## src/rtl/alu_pkg.sv

```systemverilog
// ============================================================================
// Module   : alu_pkg
// Purpose  : Shared types for the lab ALU operand loader: FSM states, opcode
//            width and the N/Z/C/V flag bundle.
// Revision : 1.0 - initial release
// ============================================================================
`default_nettype none

package alu_pkg;

  localparam int OP_W = 4;

  typedef enum logic [2:0] {
    S_LOAD_A  = 3'd0,
    S_LOAD_B  = 3'd1,
    S_LOAD_OP = 3'd2,
    S_EXEC    = 3'd3,
    S_SHOW    = 3'd4
  } loader_state_t;

  typedef struct packed {
    logic n;
    logic z;
    logic c;
    logic v;
  } alu_flags_t;

endpackage

`default_nettype wire

```

## src/rtl/btn_debounce.sv

```systemverilog
// ============================================================================
// Module   : btn_debounce
// Purpose  : Active-low key -> 2-flop synchronizer -> optional debounce
//            counter (LOADER_DEBOUNCE_EN) -> one-cycle press pulse.
// Revision : 1.0 - initial release
// ============================================================================
`default_nettype none

module btn_debounce #(
  parameter int DB_CYCLES = 500000
) (
  input  logic clk,
  input  logic rst_n,
  input  logic key_n,
  output logic press_p
);

  logic r_sync1;
  logic r_sync2;
  logic r_db_q;
  logic w_db;

  always_ff @(posedge clk or negedge rst_n) begin
    if (!rst_n) begin
      r_sync1 <= 1'b1;
      r_sync2 <= 1'b1;
    end else begin
      r_sync1 <= key_n;
      r_sync2 <= r_sync1;
    end
  end

`ifdef LOADER_DEBOUNCE_EN
  localparam int                CNT_W    = $clog2(DB_CYCLES) + 1;
  localparam logic [CNT_W-1:0]  CNT_LAST = CNT_W'(DB_CYCLES - 1);
  localparam logic [CNT_W-1:0]  CNT_MAX  = '1;

  logic [CNT_W-1:0] r_cnt;
  logic             r_db;

  // The level flips only after it has differed for DB_CYCLES consecutive cycles.
  always_ff @(posedge clk or negedge rst_n) begin
    if (!rst_n) begin
      r_cnt <= '0;
      r_db  <= 1'b1;
    end else if (r_sync2 == r_db) begin
      r_cnt <= '0;
    end else if (r_cnt >= CNT_LAST) begin
      r_db  <= r_sync2;
      r_cnt <= '0;
    end else if (r_cnt != CNT_MAX) begin
      r_cnt <= r_cnt + 1'b1;
    end
  end

  assign w_db = r_db;
`else
  assign w_db = r_sync2;

  if (DB_CYCLES < 1) begin : g_db_cycles_invalid
  end
`endif

  always_ff @(posedge clk or negedge rst_n) begin
    if (!rst_n) begin
      r_db_q <= 1'b1;
    end else begin
      r_db_q <= w_db;
    end
  end

  assign press_p = r_db_q & ~w_db;

endmodule

`default_nettype wire

```

## src/rtl/alu_operand_loader.sv

```systemverilog
// ============================================================================
// Module   : alu_operand_loader
// Purpose  : Loads operands A, B and opcode from switches on key presses,
//            strobes execute, captures ALU result/flags. Debounce counters
//            are built only when LOADER_DEBOUNCE_EN is defined.
// Revision : 1.0 - initial release
// ============================================================================
`default_nettype none

module alu_operand_loader
  import alu_pkg::*;
#(
  parameter int W         = 4,
  parameter int DB_CYCLES = 500000
) (
  input  logic            clk,
  input  logic            rst_n,
  input  logic [W-1:0]    sw,
  input  logic [OP_W-1:0] op_sw,
  input  logic            key_next_n,
  input  logic            key_clr_n,
  input  logic [W-1:0]    op_result_i,
  input  logic            n_i,
  input  logic            z_i,
  input  logic            c_i,
  input  logic            v_i,
  output logic [W-1:0]    a_o,
  output logic [W-1:0]    b_o,
  output logic [OP_W-1:0] op_o,
  output logic            exec_o,
  output logic [W-1:0]    result_o,
  output logic            n_o,
  output logic            z_o,
  output logic            c_o,
  output logic            v_o,
  output logic [2:0]      state_o
);

  loader_state_t r_state;
  loader_state_t w_state_nxt;

  logic w_next_p;
  logic w_clr_p;
  logic w_ld_a;
  logic w_ld_b;
  logic w_ld_op;
  logic w_cap;
  logic w_clr;

  logic [W-1:0]    r_a;
  logic [W-1:0]    r_b;
  logic [OP_W-1:0] r_op;
  logic [W-1:0]    r_result;
  alu_flags_t      r_flags;

  btn_debounce #(.DB_CYCLES(DB_CYCLES)) u_next_btn (
    .clk     (clk),
    .rst_n   (rst_n),
    .key_n   (key_next_n),
    .press_p (w_next_p)
  );

  btn_debounce #(.DB_CYCLES(DB_CYCLES)) u_clr_btn (
    .clk     (clk),
    .rst_n   (rst_n),
    .key_n   (key_clr_n),
    .press_p (w_clr_p)
  );

  always_ff @(posedge clk or negedge rst_n) begin
    if (!rst_n) begin
      r_state <= S_LOAD_A;
    end else begin
      r_state <= w_state_nxt;
    end
  end

  // Clear takes priority over next in every state, including S_EXEC.
  always_comb begin
    w_state_nxt = r_state;
    w_ld_a      = 1'b0;
    w_ld_b      = 1'b0;
    w_ld_op     = 1'b0;
    w_cap       = 1'b0;
    w_clr       = 1'b0;
    if (w_clr_p) begin
      w_clr       = 1'b1;
      w_state_nxt = S_LOAD_A;
    end else begin
      case (r_state)
        S_LOAD_A: begin
          if (w_next_p) begin
            w_ld_a      = 1'b1;
            w_state_nxt = S_LOAD_B;
          end
        end
        S_LOAD_B: begin
          if (w_next_p) begin
            w_ld_b      = 1'b1;
            w_state_nxt = S_LOAD_OP;
          end
        end
        S_LOAD_OP: begin
          if (w_next_p) begin
            w_ld_op     = 1'b1;
            w_state_nxt = S_EXEC;
          end
        end
        S_EXEC: begin
          w_cap       = 1'b1;
          w_state_nxt = S_SHOW;
        end
        S_SHOW: begin
          if (w_next_p) begin
            w_state_nxt = S_LOAD_A;
          end
        end
        default: w_state_nxt = S_LOAD_A;
      endcase
    end
  end

  always_ff @(posedge clk or negedge rst_n) begin
    if (!rst_n) begin
      r_a      <= '0;
      r_b      <= '0;
      r_op     <= '0;
      r_result <= '0;
      r_flags  <= '0;
    end else if (w_clr) begin
      r_a      <= '0;
      r_b      <= '0;
      r_op     <= '0;
      r_result <= '0;
      r_flags  <= '0;
    end else begin
      if (w_ld_a) begin
        r_a <= sw;
      end
      if (w_ld_b) begin
        r_b <= sw;
      end
      if (w_ld_op) begin
        r_op <= op_sw;
      end
      // ALU inputs are registered, so its outputs are settled during S_EXEC.
      if (w_cap) begin
        r_result <= op_result_i;
        r_flags  <= '{n: n_i, z: z_i, c: c_i, v: v_i};
      end
    end
  end

  assign a_o      = r_a;
  assign b_o      = r_b;
  assign op_o     = r_op;
  assign result_o = r_result;
  assign n_o      = r_flags.n;
  assign z_o      = r_flags.z;
  assign c_o      = r_flags.c;
  assign v_o      = r_flags.v;
  assign exec_o   = (r_state == S_EXEC);
  assign state_o  = r_state;

endmodule

`default_nettype wire

```

## config.mk

```make
export PLATFORM = asap7
export DESIGN_NAME = alu_operand_loader
export DESIGN_NICKNAME = d
export VERILOG_FILES = /design/src/rtl/alu_pkg.sv /design/src/rtl/btn_debounce.sv /design/src/rtl/alu_operand_loader.sv
export SDC_FILE = /design/constraint.sdc
export NUM_CORES = 1
export LEC_CHECK = 0
export BUFFER_PORTS_ARGS = -buffer_cell BUFx2_ASAP7_75t_R
export CORE_UTILIZATION = 52
export CORNER = WC
export DETAILED_ROUTE_END_ITERATION = 10
export PLACE_DENSITY = 0.91
export SLEW_MARGIN = 20
export SYNTH_ARGS = -nofsm -noshare
export SYNTH_HDL_FRONTEND = slang
export SYNTH_SLANG_ARGS = --single-unit
```

## constraint.sdc

```tcl
# times in ps, capacitances in fF
create_clock -name clk -period 370 [get_ports clk]
set_input_delay 55.5 -clock clk [delete_from_list [all_inputs] [get_ports clk]]
set_output_delay 55.5 -clock clk [all_outputs]
set_load 5 [all_outputs]
```

==> reports/qor.yml, run 1 <==
layout:
  drive_above_1_share_pct: 42.23
  fill_cells: 174
  stdcell_count: 250
  regArea_um2: 10.99
  nNetsFinal: 225
  diodes: 0
  multiInputGateArea_um2: 5.949
  syn_to_final_growth_pct: 36.34
route:
  drc_errors: 0
  vias: 1410
  drt-vias-per-instance: 5.640
  drtPass1Iterations: 3
  ant_nets: 0
  wire_per_inst_um: 1.480
  dr.first_iter.drc_count: 34
  routed_wl_um: 370
synthesis:
  synth_cell_types: 23
  avgSynthCellArea_um2: 0.1536
  synth_top_area_cell: "DFFASRHQNx1"
  synth_warnings: 1
  synth-seq-cells: 29
  syn-instance-count: 123
  synth_area_um2: 18.90
  synth_top_area_share_pct: 58.18
  yosysSeqAreaShare_pct: 58.18
  ys_top_cells_by_area: "DFFASRHQNx1 (58%), AO22x1 (8.3%), AND3x1 (6.5%)"
cts:
  clkSinkCount: 29
  cts_buffers: 5
  clk_path_buf_depth: 2
  htree_levels: 2
  clk_latency_ps: 73
  cts_tree: "done"
  clk_pin_slew_ps: 42
  root_buffer: "BUFx2"
timing:
  skew_ps: 6.779
  rsz0062_at_grt: "no"
  max_slew.worst_pin.slew_ps: 144.4
  finalSetupViolations: 0
  post-route-period-util_pct: 95.99
  finalSetupTns_ps: 0
  timing_hold_violations_final: 0
  fin_crit_ps: 355.2
  setup_ws_ps: 14.84
  fmax_ghz: 2.816
  maxSlewHeadroom_pct: 54.89
  finalMaxSlewViolations: 0
  finalHoldWorstSlack_ps: 5.083
critical_path:
  end_kind: "register"
  r2r_end: "op_o[3]"
  critPathRequiredTime_ps: 436
  crit_fanout: 6
  max_stage_delay_ps: 101
  worstRegToRegCells: 5
  critPathArrivalTime_ps: 421
  cp-startpoint: "state_o[0]"
  crit_slowest_cell: "DFFASRHQNx1"
  start_kind: "register"
  r2r_start: "state_o[0]"
  criticalPathCategory: "reg -> reg"
  worstPathCellList: "BUFx2 -> NAND2x1 -> OR4x1 -> OR2x2 -> OA211x2"
  crit_end: "op_o[3]"
  rrSetupSlack_ps: 15
power_and_ir_drop:
  p_leak_nw: 267.2
  peakVddDrop_mv: 2.273
  fin_total_pwr_mw: 0.1586
  p_per_area_nw_per_um2: 6155
placed_design:
  place_ws_ps: 29.27
  dp_cells: 234
  place_hpwl_um: 293.5
  gp_congestion: 0.5105
  portBuffers: 43
die:
  row_count: 22
  dieArea_um2: 64.45
  die_w_um: 8.028
  core-area_um2: 35.60
  die_h_um: 8.028
  floorplan.initialDensity_pct: 53.07
  io_pins: 44
job:
  maxCapViolations: 0
worst_hold_path:
  hold_path_class: "in -> reg"
grt:
  grt_pass1_vias: 1396
  track_usage_pct: 7.577
  grt_pass1_wl_um: 617
  grt_overflow: 0
  grt_max_degree: 21
status:
  status: "complete, no violations"
synthesized netlist by cell type (all sizes together):
| master | count |
|---|---|
| DFFASRHQN | 29 |
| INV | 29 |
| AND3 | 14 |
| AO22 | 12 |
| OR2 | 8 |
| BUF | 7 |
| AND2 | 5 |
| OA211 | 4 |
| NAND2 | 3 |
| AND4 | 2 |
| AND5 | 2 |
| OA21 | 2 |
| AOI21 | 1 |
| NOR2 | 1 |
| OR3 | 1 |
| OR4 | 1 |
| OR5 | 1 |
| TIEHI | 1 |
routing by layer:
metal  up-vias  global-route usage (%)  wire length (um)  share of wire, %
M3         104                   15.74               188                51
M7           -                       0                 0                 0
M2         737                   14.19               116                31
M6           0                       0                 0                 0
M5           0                   3.833                27               7.3
M1         531                       -                 -                 -
M4          38                   3.461                37                10
where the power goes:
part / internal, mW / switching, mW / total (mW)
logic: 0.0180 / 0.0272 / 0.0454
registers: 0.0567 / 0.00284 / 0.0596
clock network: 0.0304 / 0.0232 / 0.0536
worst max-delay path, delay by kind of cell, from the launching register on:
kind	cells	cell delay (ps)
AOI/OAI and AO/OA	1	52
buffers and inverters	1	49
DFF	1	101
and+or+nand+nor	3	147
layout by cell type (no fill, tap or decap), drive strengths merged:
cell type,instances
OR2,8
AO22,12
NAND2,3
OR5,1
AND5,2
OR4,1
INV,29
AND4,2
DFFASRHQN,29
NOR2,1
AND3,14
AOI21,1
OA211,4
AND2,5
BUF,62
OA21,2
TIEHI,29
OR3,1
final cells by class:
cell class	instances	share of cell area [%]
flip-flops and latches	29	42.67
well taps	44	4.980
inverters	29	5.320
tie cells	29	4.924
repair buffers	54	15.73
clock buffers	8	3.282
multi-input cells	57	23.09
worst min path at each step:
| stage | start | end | slack, ps | depth (start not counted) |
|---|---|---|---|---|
| 5_1_grt | v_i | v_o | 0.6 | 2 |
| 4_1_cts | key_next_n | u_next_btn.r_sync1 | 0.3 | 2 |
| 3_5_place_dp | key_clr_n | u_clr_btn.r_sync1 | 62 | 1 |
| 3_3_place_gp | key_clr_n | u_clr_btn.r_sync1 | 62 | 1 |
| 6_report | v_i | v_o | 5 | 2 |
| 2_1_floorplan | rst_n | u_clr_btn.r_db_q | 13 | 0 |
per-stage QoR:
stage,utilization [%],cell area [um2]
6_report,72.36,25.76
5_1_grt,72.36,25.76
4_1_cts,71.79,25.56
3_5_place_dp,67.69,24.10
3_3_place_gp,67.69,24.10
2_1_floorplan,-,20.14
flip-flops by register name, summed over array words and instances, names as in the netlist:
signal / cells
op_o: 4
state_o: 3
n_o: 1
u_next_btn.r_db_q: 1
u_clr_btn.r_db_q: 1
u_next_btn.r_sync2: 1
b_o: 4
z_o: 1
c_o: 1
a_o: 4
result_o: 4
u_clr_btn.r_sync1: 1
u_next_btn.r_sync1: 1
u_clr_btn.r_sync2: 1
v_o: 1
cell families after synthesis:
group	count (synthesis)	synth area share (%)
buf+inv	36	10.73
simple gates	38	18.36
compound gates	19	12.50
flops	29	58.18
other cells	1	0.2315
timing repair:
item                                    CTS  global route
gates cloned                              0             0
setup buffers                             3             0
hold buffers                              4             1
hold endpoints to repair                 15             1
resized for setup                         2             2
endpoints found under the setup margin    1             1
Note: power is estimated with default switching activity, not from simulation.
==> run 2: changes to the inputs <==
- CAP_MARGIN: default -> 20
- HOLD_SLACK_MARGIN: default -> 12.0
==> run 2 against run 1 <==
  * Routed wire length is 11% higher
  * Critical path depth stayed put
  * Flip-flop and latch count stayed put
  * Count of clock-buffer cells in the layout stayed put
  * Critical endpoint unchanged
  * Non-clock buffer count is 13 higher
  * Largest power group unchanged
  * Register-to-register slack hardly changed
  * Largest cell class unchanged
  * Sequential share of layout area is 1.5 points lower
  * Cell count is 5.2% higher
  * First-iteration DRC count is 12% lower
==> reports/qor.yml, run 2 (synthesis results as in run 1) <==
route:
  ant_nets: 0
  drc_errors: 0
  m2_length_um: 117
  dr.first_iter.drc_count: 30
  dr_wl_m3_um: 215
  drtPass1Iterations: 3
  routed_wl_um: 410
  wl_m4_um: 45
  wire_per_inst_um: 1.559
  vias: 1522
  drt-vias-per-instance: 5.787
critical_path:
  criticalPathCategory: "reg -> reg"
  r2r_start: "state_o[0]"
  critPathArrivalTime_ps: 423
  cp-startpoint: "state_o[0]"
  rrSetupSlack_ps: 14
  critPathRequiredTime_ps: 437
  worstRegToRegCells: 5
  crit_fanout: 6
  r2r_end: "op_o[3]"
  start_kind: "register"
  end_kind: "register"
timing:
  finalMaxSlewViolations: 0
  rsz0062_at_grt: "no"
  skew_ps: 6.895
  fmax_ghz: 2.810
  finalSetupTns_ps: 0
  max_slew.worst_pin.slew_ps: 145.5
  post-route-period-util_pct: 96.17
  finalSetupViolations: 0
  maxSlewHeadroom_pct: 54.53
  finalHoldWorstSlack_ps: 15.27
  timing_hold_violations_final: 0
  fin_crit_ps: 355.8
  setup_ws_ps: 14.16
die:
  io_pins: 44
  core-area_um2: 35.60
  floorplan.initialDensity_pct: 53.07
  row_count: 22
  die_w_um: 8.028
  die_h_um: 8.028
  dieArea_um2: 64.45
layout:
  syn_to_final_growth_pct: 41.43
  stdcell_count: 263
  diodes: 0
  nNetsFinal: 238
  layout_commonest_cell: "BUFx2"
  layout_common_cells: "BUFx2 (70), DFFASRHQNx1 (29), TIEHIx1 (29)"
  drive_above_1_share_pct: 45.66
  fin_util_pct: 75.06
  fin_area_um2: 26.73
cts:
  cts_tree: "done"
  clk_path_buf_depth: 2
  clk_latency_ps: 74
  root_buffer: "BUFx2"
  clk_pin_slew_ps: 41
  htree_levels: 2
  cts_buffers: 5
  clkSinkCount: 29
worst_hold_path:
  hold_path_class: "in -> async"
grt:
  grt_max_degree: 21
  grt_pass1_wl_um: 674
  track_usage_pct: 8.327
  grt_overflow: 0
  grt_pass1_vias: 1491
placed_design:
  dpl_cell_area_um2: 24.10
  portBuffers: 43
  place_ws_ps: 29.27
  dp_cells: 234
  gp_congestion: 0.5105
  place_hpwl_um: 293.5
power_and_ir_drop:
  peakVddDrop_mv: 2.045
  fin_total_pwr_mw: 0.1619
  p_per_area_nw_per_um2: 6058
  p_leak_nw: 280.4
status:
  status: "complete, no violations"
job:
  maxCapViolations: 0
[run 2: cell types whose count changed in the layout (fill, tap and decap cells not counted)]
cell	before	now
BUFx3	0	1
BUFx2	58	70
[run 2: power by group]
part           leakage [nW]  switching (mW)  internal, mW  total, mW
Clock                  14.1          0.0238        0.0304     0.0542
Combinational           208          0.0280        0.0198     0.0480
Sequential             58.6         0.00298        0.0567     0.0597
Total                   280          0.0548         0.107      0.162
[run 2: final cells by class]
cell class / instances / area, um2
sequential: 29 / 10.99
fill: 161 / 8.879
multi-input combinational: 57 / 5.949
timing repair buffer: 67 / 5.016
inverter: 29 / 1.371
tap: 44 / 1.283
tie: 29 / 1.268
clock buffer: 8 / 0.8456
[run 2: repair_timing]
| action | in CTS | in global routing |
|---|---|---|
| resized for setup | 2 | 3 |
| setup buffers | 3 | 1 |
| hold buffers | 17 | 0 |
| endpoints found under the hold margin | 27 | 0 |
| setup endpoints to repair | 1 | 2 |
| pin swaps | 0 | 0 |
[run 2: per-layer routing]
metal	global-route usage (%)	share of wire, %	vias up
M7	0	0	-
M6	0	0	0
M5	4.560	7.8	0
M4	3.713	11	44
M3	17.74	52	127
M2	14.84	29	794
M1	-	-	557
[run 2: critical path, cell delays in order (launching register included)]
cell,delay (ps)
DFFASRHQNx1,105
BUFx3,44
NAND2x1,26
OR4x1,79
OR2x2,43
OA211x2,52
[run 2: how the worst max path moves through the flow]
stage / to / depth (start not counted)
floorplan: b_o[1] / 5
global placement: b_o[3] / 4
detailed placement: op_o[3] / 4
CTS: exec_o / 3
global route: exec_o / 3
finish: op_o[3] / 5
==> run 3: changes to the inputs <==
- CORE_ASPECT_RATIO: default -> 1.4
==> run 3 against run 2 <==
  * Non-clock buffer count unchanged
  * Flip-flop and latch count is the same
  * Worst hold slack better by 14 ps
  * Maximum frequency fell by 1.9%
  * Die area up 0.52%
  * Power is 1.7% higher
  * Clock skew about the same
  * Sequential share of layout area fell by 0.40 points
  * Worst setup slack got worse by 7.0 ps
  * Cell count grew 3.0%
  * Critical path depth is the same
  * Count of clock-buffer cells in the layout did not move
  * Critical path type unchanged
  * Largest cell class unchanged
  * Largest power group unchanged
==> reports/qor.yml, run 3 (synthesis results as in run 1) <==
die:
  die_w_um: 7.094
  io_pins: 44
  dieArea_um2: 64.78
  die_h_um: 9.132
  floorplan.initialDensity_pct: 53.60
  core-area_um2: 35.25
  row_count: 26
layout:
  drive_above_1_share_pct: 45.66
  syn_to_final_growth_pct: 42.82
  layout_common_cells: "BUFx2 (70), DFFASRHQNx1 (29), TIEHIx1 (29)"
  stdcell_count: 271
  nNetsFinal: 238
  layout_commonest_cell: "BUFx2"
  diodes: 0
critical_path:
  start_kind: "register"
  crit_fanout: 5
  critPathArrivalTime_ps: 431
  end_kind: "register"
  criticalPathCategory: "reg -> reg"
  critPathRequiredTime_ps: 438
cts:
  clk_path_buf_depth: 2
  htree_levels: 2
  cts_buffers: 5
  clk_pin_slew_ps: 39
  clkSinkCount: 29
  clk_latency_ps: 74
  cts_tree: "done"
  root_buffer: "BUFx2"
route:
  drt-vias-per-instance: 5.450
  drtPass1Iterations: 3
  routed_wl_um: 409
  vias: 1477
  m2_length_um: 126
  highest_layer: "M5"
  ant_nets: 0
  drc_errors: 0
  dr.first_iter.drc_count: 23
  dr_wl_m3_um: 214
  wl_m4_um: 49
  wire_per_inst_um: 1.509
timing:
  max_slew.worst_pin.slew_ps: 201.5
  fmax_ghz: 2.756
  post-route-period-util_pct: 98.07
  finalSetupViolations: 0
  fin_crit_ps: 362.9
  finalMaxSlewViolations: 0
  finalSetupTns_ps: 0
  timing_hold_violations_final: 0
  maxSlewHeadroom_pct: 37.03
  skew_ps: 6.902
  rsz0062_at_grt: "no"
power_and_ir_drop:
  fin_total_pwr_mw: 0.1647
  p_leak_nw: 281.7
  peakVddDrop_mv: 3.844
  p_per_area_nw_per_um2: 6102
placed_design:
  dp_cells: 242
  gp_congestion: 0.5435
  place_hpwl_um: 282.4
  portBuffers: 43
grt:
  grt_overflow: 0
  grt_pass1_wl_um: 653
  grt_max_degree: 30
  track_usage_pct: 7.929
  grt_pass1_vias: 1415
job:
  maxCapViolations: 0
status:
  status: "complete, no violations"
worst_hold_path:
  hold_path_class: "in -> reg"
[run 3: cell types whose count changed in the layout (fill, tap and decap cells not counted)]
cell,before,now
BUFx8,0,2
BUFx4f,1,0
BUFx10,2,1
[run 3: final cells by class]
| type | instances | area [um2] |
|---|---|---|
| clock buffers | 8 | 0.9185 |
| fillers | 148 | 8.267 |
| inverters | 29 | 1.371 |
| multi-input cells | 57 | 5.949 |
| flip-flops and latches | 29 | 10.99 |
| well taps | 52 | 1.516 |
| tie cells | 29 | 1.268 |
| repair buffers | 67 | 4.972 |
[run 3: final timing paths]
check	from	end	slack [ps]	cells past startpoint
setup / recovery	state_o[2]	b_o[3]	7	5
hold / removal	key_next_n	u_next_btn.r_sync1	30	3
setup reg to reg	state_o[2]	b_o[3]	7	5
hold reg to reg	u_next_btn.r_sync1	u_next_btn.r_sync2	68	1
max in group asynchronous	rst_n	u_clr_btn.r_sync2	237	2
min in group asynchronous	rst_n	a_o[2]	31	2
[run 3: critical path: stages, from the launching register on]
cell	delay [ps]
DFFASRHQNx1	114
BUFx2	48
INVx3	13
OR5x1	88
OR2x2	44
OA211x2	52
[run 3: repair_timing]
item | in CTS | in global routing
setup buffers | 2 | 2
hold buffers | 17 | 0
endpoints found under the hold margin | 20 | 0
gates resized for setup | 2 | 3
pin swaps | 0 | 0
setup endpoints to repair | 1 | 1
[run 3: power by group]
part / total [mW] / leakage, nW / switching [mW] / internal, mW
registers: 0.0597 / 58.6 / 0.00299 / 0.0567
logic: 0.0477 / 208 / 0.0280 / 0.0195
clock network: 0.0573 / 15.6 / 0.0236 / 0.0337
[run 3: layer usage]
layer,GRT usage (%),up-vias
M7,0,-
M6,0,0
M5,3.383,0
M4,4.204,29
M3,16.13,119
M2,15.13,772
M1,-,557
[run 3: metrics by stage]
step	hold WS (ps)	utilization (%)	worst slack (ps)	cell area, um2
3_5_place_dp	62.40	69.02	31.85	24.33
4_1_cts	28.34	75.64	2.983	26.67
2_1_floorplan	12.66	-	0.5291	20.14
6_report	29.69	76.55	7.140	26.99
5_1_grt	24.02	76.55	4.054	26.99
3_3_place_gp	62.37	69.02	39.73	24.33
